`src/rtl/instr_queue.sv`:
```
// instr_queue: circular FIFO of (pc, instr) pairs between the fetcher and the decoder.
// The head entry is presented combinationally. The queue flushes in a single cycle and
// holds all of its state while rdy is low. The occupancy flags throttle the fetcher.
// Optional feature: define IQ_BYPASS_EN to present a push straight to the decoder
// when the queue is empty. If pop is high in that same cycle, the entry is consumed
// without being written.
module instr_queue #(
  parameter int DEPTH_LOG2 = 4,
  parameter int PC_W       = 32,
  parameter int INSTR_W    = 32
) (
  input  logic                  clk,
  input  logic                  rst,
  input  logic                  rdy,
  input  logic                  flush,
  input  logic                  push_valid,
  input  logic [PC_W-1:0]       push_pc,
  input  logic [INSTR_W-1:0]    push_instr,
  output logic                  full,
  output logic                  almost_full,
  input  logic                  pop,
  output logic                  is_empty_to_decoder,
  output logic [PC_W-1:0]       pc_to_decoder,
  output logic [INSTR_W-1:0]    instr_to_decoder,
  output logic [DEPTH_LOG2:0]   count
);

  localparam int DEPTH = 1 << DEPTH_LOG2;
  localparam logic [DEPTH_LOG2:0]   CNT_FULL = (DEPTH_LOG2+1)'(DEPTH);
  localparam logic [DEPTH_LOG2:0]   CNT_AF   = (DEPTH_LOG2+1)'(DEPTH - 2);
  localparam logic [DEPTH_LOG2:0]   CNT_ONE  = (DEPTH_LOG2+1)'(1);
  localparam logic [DEPTH_LOG2-1:0] PTR_ONE  = DEPTH_LOG2'(1);

  // Storage is deliberately left out of reset; only pointers and occupancy are control.
  logic [PC_W-1:0]       mem_pc    [DEPTH];
  logic [INSTR_W-1:0]    mem_instr [DEPTH];
  logic [DEPTH_LOG2-1:0] head;
  logic [DEPTH_LOG2-1:0] tail;
  logic [DEPTH_LOG2:0]   count_r;

  logic empty_w;
  logic bypass_show;
  logic bypass_consume;
  logic push_eff;
  logic pop_eff;

  // Pointers wrap naturally at DEPTH because of their width.
  function automatic logic [DEPTH_LOG2-1:0] ptr_inc(input logic [DEPTH_LOG2-1:0] p);
    return p + PTR_ONE;
  endfunction

  // Flags come from the registered count only, so they move only on clock edges or reset.
  always_comb begin
    full        = (count_r == CNT_FULL);
    almost_full = (count_r >= CNT_AF);
    empty_w     = (count_r == '0);
    count       = count_r;
  end

  // Bypass qualification: an empty queue with a push in flight.
  always_comb begin
`ifdef IQ_BYPASS_EN
    bypass_show    = empty_w && push_valid;
    bypass_consume = empty_w && push_valid && pop;
`else
    bypass_show    = 1'b0;
    bypass_consume = 1'b0;
`endif
  end

  // Effective push/pop. Full is judged before any same-cycle pop, so a push into a full queue is dropped.
  always_comb begin
    push_eff = push_valid && !full && !bypass_consume;
    pop_eff  = pop && !empty_w;
  end

  // Head presentation: bypass data, stored head entry, or zero when empty.
  always_comb begin
    is_empty_to_decoder = empty_w;
    pc_to_decoder       = '0;
    instr_to_decoder    = '0;
    if (bypass_show) begin
      is_empty_to_decoder = 1'b0;
      pc_to_decoder       = push_pc;
      instr_to_decoder    = push_instr;
    end else if (!empty_w) begin
      pc_to_decoder       = mem_pc[head];
      instr_to_decoder    = mem_instr[head];
    end
  end

  // Entry write at the tail on an effective push.
  always_ff @(posedge clk) begin
    if (rdy && !flush && push_eff) begin
      mem_pc[tail]    <= push_pc;
      mem_instr[tail] <= push_instr;
    end
  end

  // Pointer and occupancy update. Flush wins over push and pop, and rdy low freezes everything.
  always_ff @(posedge clk or posedge rst) begin
    if (rst) begin
      head    <= '0;
      tail    <= '0;
      count_r <= '0;
    end else if (rdy) begin
      if (flush) begin
        head    <= '0;
        tail    <= '0;
        count_r <= '0;
      end else begin
        if (push_eff) tail <= ptr_inc(tail);
        if (pop_eff)  head <= ptr_inc(head);
        case ({push_eff, pop_eff})
          2'b10:   count_r <= count_r + CNT_ONE;
          2'b01:   count_r <= count_r - CNT_ONE;
          default: count_r <= count_r;
        endcase
      end
    end
  end

endmodule

```
`config.mk`:
```
export PLATFORM = asap7
export DESIGN_NAME = instr_queue
export DESIGN_NICKNAME = d
export VERILOG_FILES = /design/src/rtl/instr_queue.sv
export SDC_FILE = /design/constraint.sdc
export NUM_CORES = 1
export LEC_CHECK = 0
export BUFFER_PORTS_ARGS = -buffer_cell BUFx2_ASAP7_75t_R
export CORE_ASPECT_RATIO = 0.5
export CORE_MARGIN = 3
export CORE_UTILIZATION = 30
export CORNER = TC
export CTS_CLUSTER_SIZE = 10
export DETAILED_ROUTE_END_ITERATION = 6
export PLACE_DENSITY_LB_ADDON = 0.25
export SYNTH_ARGS = -nofsm -noshare
export SYNTH_HDL_FRONTEND = slang
export SYNTH_SLANG_ARGS = --single-unit
export TNS_END_PERCENT = 100
```
`constraint.sdc`:
```
# times in ps, capacitances in fF
create_clock -name clk -period 540 [get_ports clk]
set_clock_uncertainty 20 [all_clocks]
set_input_delay 27 -clock clk [delete_from_list [all_inputs] [get_ports clk]]
set_output_delay 27 -clock clk [all_outputs]
set_load 5 [all_outputs]
```
==> metrics.cfg, run 1 <==
[setup_path]
rr_worst_depth=12
critPathKind=register to primary output
crit_top_cell=OA211x2
cp_top_family=compound AO/OA/AOI/OAI gates
path_cells=BUFx6f -> BUFx10 -> OA211x2 -> OR3x1 -> OA211x2 -> OA21x2 -> BUFx3
critPathBufInv=3
reg2reg_from=count[2]
cp_max_fo=45
crit_path_start_kind=register
reg2reg_slack_ps=43
r2r-end=count[3]
endpoint_kind=primary output
crit_arrival_ps=494
max_stage_delay_ps=89
required_ps=493
cpMaxStageDelayCell=OA211x2

[power]
p_comb_share_pct=34.7
netSwitchingFraction_pct=29.9
p_per_area_nw_per_um2=12000
intPower_mw=6.65
p_leak_nw=819
clockPowerShare_pct=31.8
seq_power_share_pct=33.6
p_sw_mw=2.84
peakVddDrop_mv=4.78

[route]
wirelength_mm=18.7
vias_per_cell=8.07
drt-pass1-iter-count=5
vias=50883
drt.antenna.violating_nets=0
wl_m4_mm=1.28
route.m3.wl_mm=8.93
drc_errors=0
routedWlPerCell_um=2.97
wl_m2_mm=8.01
drt-initial-drc-count=961

[logic_synthesis]
synth_warnings=1
synth_top_area_share_pct=41.9
synth.distinct_cells=34
avgSynthCellArea_um2=0.126
ys.flop_type=DFFHQNx1
async_flop_share_pct=1.25
syn_inst=5645
yosys-top-cells-area=DFFHQNx1 42%, NAND2x1 12%, OA21x2 9.6%, OA211x2 8.4%, AO21x1 6.9%
ys_seq_elements=1037
yosysSeqAreaShare_pct=42.6
yosys.area.top_type=DFFHQNx1
synth_area_um2=713

[placed_design]
port-buffer-count=141
dpl_cell_area_um2=708
dpl.hpwl_mm=10.3
gp_congestion=0.552

[sta]
tightest_slew_ps=234
relSlewSlack_pct=26.9
setup-violations-final=4
finalHoldViolations=0
drv_slew=0
min_period_over_period_pct=100
final.min_clock_period_ps=541
fmax_mhz=1850
fin_ws_ps=-1.49

[clocking]
cts-root-buf=BUFx16f
htreeDepth=3
cts.path.max_buffers=3
cts_sinks=1037
cts.clk_slew.worst_paths_ps=12
cts_tree=built
cts_made_buffers=113
clk_latency_ps=99

[hold_path]
hold_end=mem_pc[8][26]
min-delay-path-class=input pin to register
hold_start=push_pc[26]
whs_path_depth=5

[outcome]
violations=negative setup slack
status=finished with violations

[floorplanning]
fp.coreArea_um2=2340
dieArea_um2=3030
die_w_um=74.9
die_h_um=40.5
rows=126
initial_core_util_pct=30.4
io_pins=142

[global_route]
grt_pass1_wl_mm=26.5
grt-ovfl-total=0
grt_use_total_pct=6.92
grt_max_degree=109
first_global_vias=44851

[layout]
fin_area_um2=792
area_growth_pct=11.1
diodes=0
n_fill_cell=10370
finalNetCount=5988
final_core_util_pct=33.8
drive_gt1_share_pct=35.9

[flow_run]
cap_violations=0

[synthesized netlist by cell type (9+ instances only)]
library cell	number
BUFx4f	11
OA211x2	514
DFFASRHQNx1	13
BUFx12f	13
NAND2x1	999
AO21x1	562
AND3x1	69
INVx1	469
OAI21x1	67
AND2x2	135
NOR2x1	360
AND4x1	9
DFFHQNx1	1024
BUFx6f	22
BUFx3	87
OA21x2	671
BUFx2	386
OR3x1	200
[power groups by stage]
stage / Combinational, mW / Sequential (mW) / Clock, mW
after floorplan: 2.58 / 3.22 / 0
final: 3.29 / 3.19 / 3.01
after global routing: 3.46 / 3.21 / 3.12
after global placement: 3.04 / 3.24 / 0
after CTS: 3.13 / 3.19 / 3.04
after detailed placement: 3.05 / 3.24 / 0
[worst reg2reg max path, stage delays in order (launching register included)]
cell and delay [ps]:
DFFASRHQNx1 77, AND4x1 77, NAND2x2 24, INVx2 21
NOR2x1 26, NAND2x1 25, INVx1 17, FAx1 48
FAx1 43, INVx1 19, OR3x1 23, AND4x1 32
AO221x1 21
[registers in the layout, indices dropped and copies added, names as in the netlist]
name,cells
head,4
count,5
mem_pc,512
tail,4
mem_instr,512
[routing by layer]
metal	share of wire, %	track usage, %	vias to the layer above
M7	0	0	-
M6	0.021	0	0
M5	2.5	1.24	2
M4	6.9	1.10	366
M3	48	14.1	2455
M2	43	16.9	28916
M1	-	-	19144
[cell usage in the layout (no fill, tap or decap), types with 2 or more instances in the layout]
master / synthesis / final
DFFHQNx1: 1024 / 1024
NAND2x1: 999 / 999
OA21x2: 671 / 671
AO21x1: 562 / 562
OA211x2: 514 / 514
BUFx2: 386 / 483
INVx1: 469 / 465
NOR2x1: 360 / 360
OR3x1: 200 / 200
AND2x2: 135 / 135
BUFx24: 0 / 110
BUFx3: 87 / 90
AND3x1: 69 / 69
OAI21x1: 67 / 67
BUFx6f: 22 / 50
BUFx16f: 0 / 20
DFFASRHQNx1: 13 / 13
TIEHIx1: 1 / 13
BUFx10: 0 / 12
AND4x1: 9 / 9
BUFx12f: 13 / 7
BUFx4f: 11 / 6
OR2x2: 5 / 5
OR5x1: 5 / 5
OR4x1: 5 / 5
INVx2: 2 / 3
AND5x2: 3 / 3
AO221x1: 2 / 2
AO22x1: 2 / 2
INVx4: 0 / 2
FAx1: 2 / 2
BUFx5: 0 / 2
[how the worst max path moves through the flow]
| stage | start | endpoint | slack [ps] | cells after the start |
|---|---|---|---|---|
| after global routing | head[1] | pc_to_decoder[28] | -16 | 7 |
| after CTS | head[0] | pc_to_decoder[22] | 0.04 | 8 |
| final | head[1] | pc_to_decoder[28] | -1 | 7 |
| after floorplan | count[2] | count[3] | 102 | 13 |
| after detailed placement | head[2] | instr_to_decoder[25] | 53 | 7 |
| after global placement | head[2] | instr_to_decoder[25] | 55 | 7 |
[timing repair]
item | CTS | global route
resized for setup | 13 | 51
pin swaps | 5 | 17
setup buffers | 3 | 25
hold endpoints to repair | 1050 | 0
setup endpoints to repair | 50 | 52
hold buffers | 339 | 0
cloned | 1 | 15
[kinds of logic (layout without fill, tap and decap cells)]
family	Yosys count	in the layout	synth area share, %
DFF	1037	1037	42.6
buffers and inverters	990	1257	9.02
other	1	13	0.00614
adders and majority gates	2	2	0.0573
and+or+nand+nor	1792	1792	22.1
AOI/OAI and AO/OA	1823	1823	26.2
[through the flow]
stage                     TNS [ps]  power [mW]  hold slack (ps)  cells  setup slack, ps
after floorplan                  0        5.80             12.6   5657              102
after global placement           0        6.28             41.0   5798             55.4
after detailed placement         0        6.29             42.1   5798             53.3
after CTS                        0        9.35            0.364   6264           0.0359
after global routing          -106        9.78             6.94   6304            -15.8
final                        -3.79        9.49             10.3   6304            -1.49
[cell type report]
| cell class | count | area, um2 | area share, % |
|---|---|---|---|
| clock buffer | 121 | 49.8 | 6.29 |
| clock inverter | 2 | 0.583 | 0.0736 |
| inverter | 471 | 20.8 | 2.63 |
| multi-input combinational | 3617 | 345 | 43.5 |
| sequential | 1037 | 304 | 38.3 |
| tap | 380 | 11.1 | 1.40 |
| tie | 13 | 0.569 | 0.0718 |
| timing repair buffer | 662 | 60.8 | 7.68 |
| timing repair inverter | 1 | 0.0583 | 0.00736 |
(Power assumes the default switching activity.)
==> inputs of run 2 (changes only) <==
--- a/config.mk
+++ b/config.mk
@@ -5,6 +5,7 @@
 export SDC_FILE = /design/constraint.sdc
 export NUM_CORES = 1
 export LEC_CHECK = 0
+export ABC_CLOCK_PERIOD_IN_PS = 540
 export BUFFER_PORTS_ARGS = -buffer_cell BUFx2_ASAP7_75t_R
 export CORE_ASPECT_RATIO = 0.5
 export CORE_MARGIN = 3
==> constraint.sdc (replaced) <==
# times in ps, capacitances in fF
create_clock -name clk -period 540 [get_ports clk]
set_clock_uncertainty 20 [all_clocks]
set_input_delay 0 -clock clk [delete_from_list [all_inputs] [get_ports clk]]
set_output_delay 0 -clock clk [all_outputs]
set_load 5 [all_outputs]
==> metrics.cfg, run 2 (synthesized netlist as in run 1, its figures left out) <==
[route]
vias_per_cell=8.02  ; -0.68%
routedWlPerCell_um=2.91  ; -2.0%
wirelength_mm=18.7  ; -0.25%
vias=51441  ; +1.1%
drt-initial-drc-count=887  ; -7.7%
drt.antenna.violating_nets=0  ; unchanged
drc_errors=0  ; unchanged
drt-pass1-iter-count=4  ; -1

[layout]
final_common_cell=DFFHQNx1
drive_gt1_share_pct=37.1  ; +1.2 points
mostFrequentLayoutCells=1024 x DFFHQNx1, 999 x NAND2x1, 671 x OA21x2
seq_area_um2=304  ; unchanged
n_fill_cell=10507  ; +1.3%
area_growth_pct=11.8
diodes=0  ; unchanged
finalNetCount=6102  ; +1.9%
multiInputGateArea_um2=345  ; unchanged

[floorplanning]
initial_core_util_pct=30.4  ; unchanged
dieArea_um2=3030  ; unchanged
rows=126  ; unchanged
io_pins=142  ; unchanged
die_w_um=74.9  ; unchanged
fp.coreArea_um2=2340  ; unchanged
die_h_um=40.5  ; unchanged

[setup_path]
cp_max_fo=76  ; +69%
required_ps=520  ; +27 ps
rr_worst_depth=12  ; unchanged
cpMaxStageDelayCell=BUFx3
path_cells=BUFx10 -> BUFx3 -> OA211x2 -> OR3x1 -> OA211x2 -> OA21x2 -> BUFx2
crit_top_cell=OA211x2
max_stage_delay_ps=71  ; -18 ps
critPathKind=register to primary output
critPathBufInv=3  ; unchanged
cp_top_family=buffers and inverters
crit_path_start_kind=register
cp.depth=7  ; unchanged
endpoint_kind=primary output
crit_arrival_ps=523  ; +28 ps

[hold_path]
min-delay-path-class=input pin to register
whs_path_depth=7  ; +2

[sta]
fin_ws_ps=-2.63  ; -1.14 ps
finalHoldViolations=0  ; unchanged
min_period_over_period_pct=100  ; +0.21 points
relSlewSlack_pct=13.9  ; -13 points
rsz0062_at_grt=yes
final.min_clock_period_ps=543  ; +1.14 ps
drv_slew=0  ; unchanged
setup-violations-final=4  ; unchanged
tightest_slew_ps=276  ; +41.7 ps
tns_ps=-6.75  ; -2.96 ps
fmax_mhz=1840  ; -0.21%

[clocking]
htreeDepth=3  ; unchanged
cts.clk_slew.worst_paths_ps=14  ; +2 ps
cts_tree=built
cts_made_buffers=113  ; unchanged
clk_latency_ps=100  ; about the same
cts_sinks=1037  ; unchanged
cts-root-buf=BUFx16f
cts.path.max_buffers=3  ; unchanged

[placed_design]
dp_slack_ps=58.0  ; +4.76 ps
gp_congestion=0.550  ; -0.40%
dpl.hpwl_mm=10.4  ; +0.94%
port-buffer-count=141  ; unchanged

[power]
seq_power_share_pct=34.0  ; +0.4 points
clockPowerShare_pct=32.1  ; +0.3 points
power.total_mw=9.37  ; -1.3%
p_comb_share_pct=33.9  ; -0.8 points
p_leak_nw=817  ; -0.25%
p_per_area_nw_per_um2=11800  ; -1.9%
p_sw_mw=2.81  ; -1.2%
intPower_mw=6.56  ; -1.4%
peakVddDrop_mv=4.88  ; +1.9%
netSwitchingFraction_pct=30.0  ; +0.051 points

[flow_run]
cap_violations=0  ; unchanged

[outcome]
violations=negative setup slack
status=finished with violations

[global_route]
first_global_vias=45853  ; +2.2%
grt-ovfl-total=0  ; unchanged
grt_use_total_pct=7.08  ; +0.16 points
grt_max_degree=73  ; -33%
grt_pass1_wl_mm=27.1  ; +2.2%

[run 2: routing by layer]
metal / wire, um / part of all wire (%) / up-vias / GRT usage, %
M5: 455 / 2.4 / 0 / 1.16
M1: - / - / 19371 / -
M4: 1390 / 7.4 / 374 / 1.47
M3: 8930 / 48 / 2502 / 14.4
M2: 7880 / 42 / 29194 / 17.1
M7: 0 / 0 / - / 0
M6: 0 / 0 / 0 / 0
[run 2: worst register-to-register path, stage by stage, from the launching register on]
cell         delay, ps
DFFASRHQNx1         77
AND4x1              77
NAND2x2             23
INVx2               20
NOR2x1              26
NAND2x1             27
INVx1               17
FAx1                46
FAx1                43
INVx1               19
OR3x1               23
AND4x1              33
AO221x1             21
[run 2: path summary, 6_finish.rpt]
path | from | endpoint | slack [ps]
setup / recovery | head[1] | instr_to_decoder[26] | -3
hold / removal | push_instr[18] | mem_instr[4][18] | 8
setup reg to reg | count[2] | count[3] | 52
hold reg to reg | mem_pc[2][17] | mem_pc[2][17] | 45
max in group asynchronous | rst | count[1] | 454
min in group asynchronous | rst | tail[1] | 17
[run 2: timing repair]
item                        CTS  global route
pin swaps                     3             1
setup buffers                 4             1
resized for setup             4             7
hold endpoints to repair   1050             0
hold buffers                469             0
setup endpoints to repair    36            35
gates cloned                  1             4
[run 2: power groups by stage]
stage	combinational, mW	sequential (mW)	clock [mW]
finish	3.17	3.19	3.01
global route	3.34	3.21	3.11
CTS	3.20	3.19	3.03
detailed placement	3.09	3.25	0
global placement	3.08	3.25	0
floorplan	2.58	3.22	0
[run 2: through the flow]
step / area, um2 / hold WS, ps / std cells / utilization [%]
6_report: 797 / 8.27 / 6417 / 34.0
5_1_grt: 797 / 7.64 / 6417 / 34.0
4_1_cts: 796 / 0.0279 / 6412 / 34.0
3_5_place_dp: 711 / 15.3 / 5816 / 30.3
3_3_place_gp: 711 / 12.9 / 5816 / 30.3
2_1_floorplan: 713 / -14.4 / 5657 / -
[run 2: area by class of cell]
type,instances,area share (%)
multi-input cells,3617,43.3
flip-flops and latches,1037,38.1
repair buffers,777,8.28
clock buffers,119,6.22
inverters,471,2.60
well taps,380,1.39
clock inverters,3,0.0823
tie cells,13,0.0713
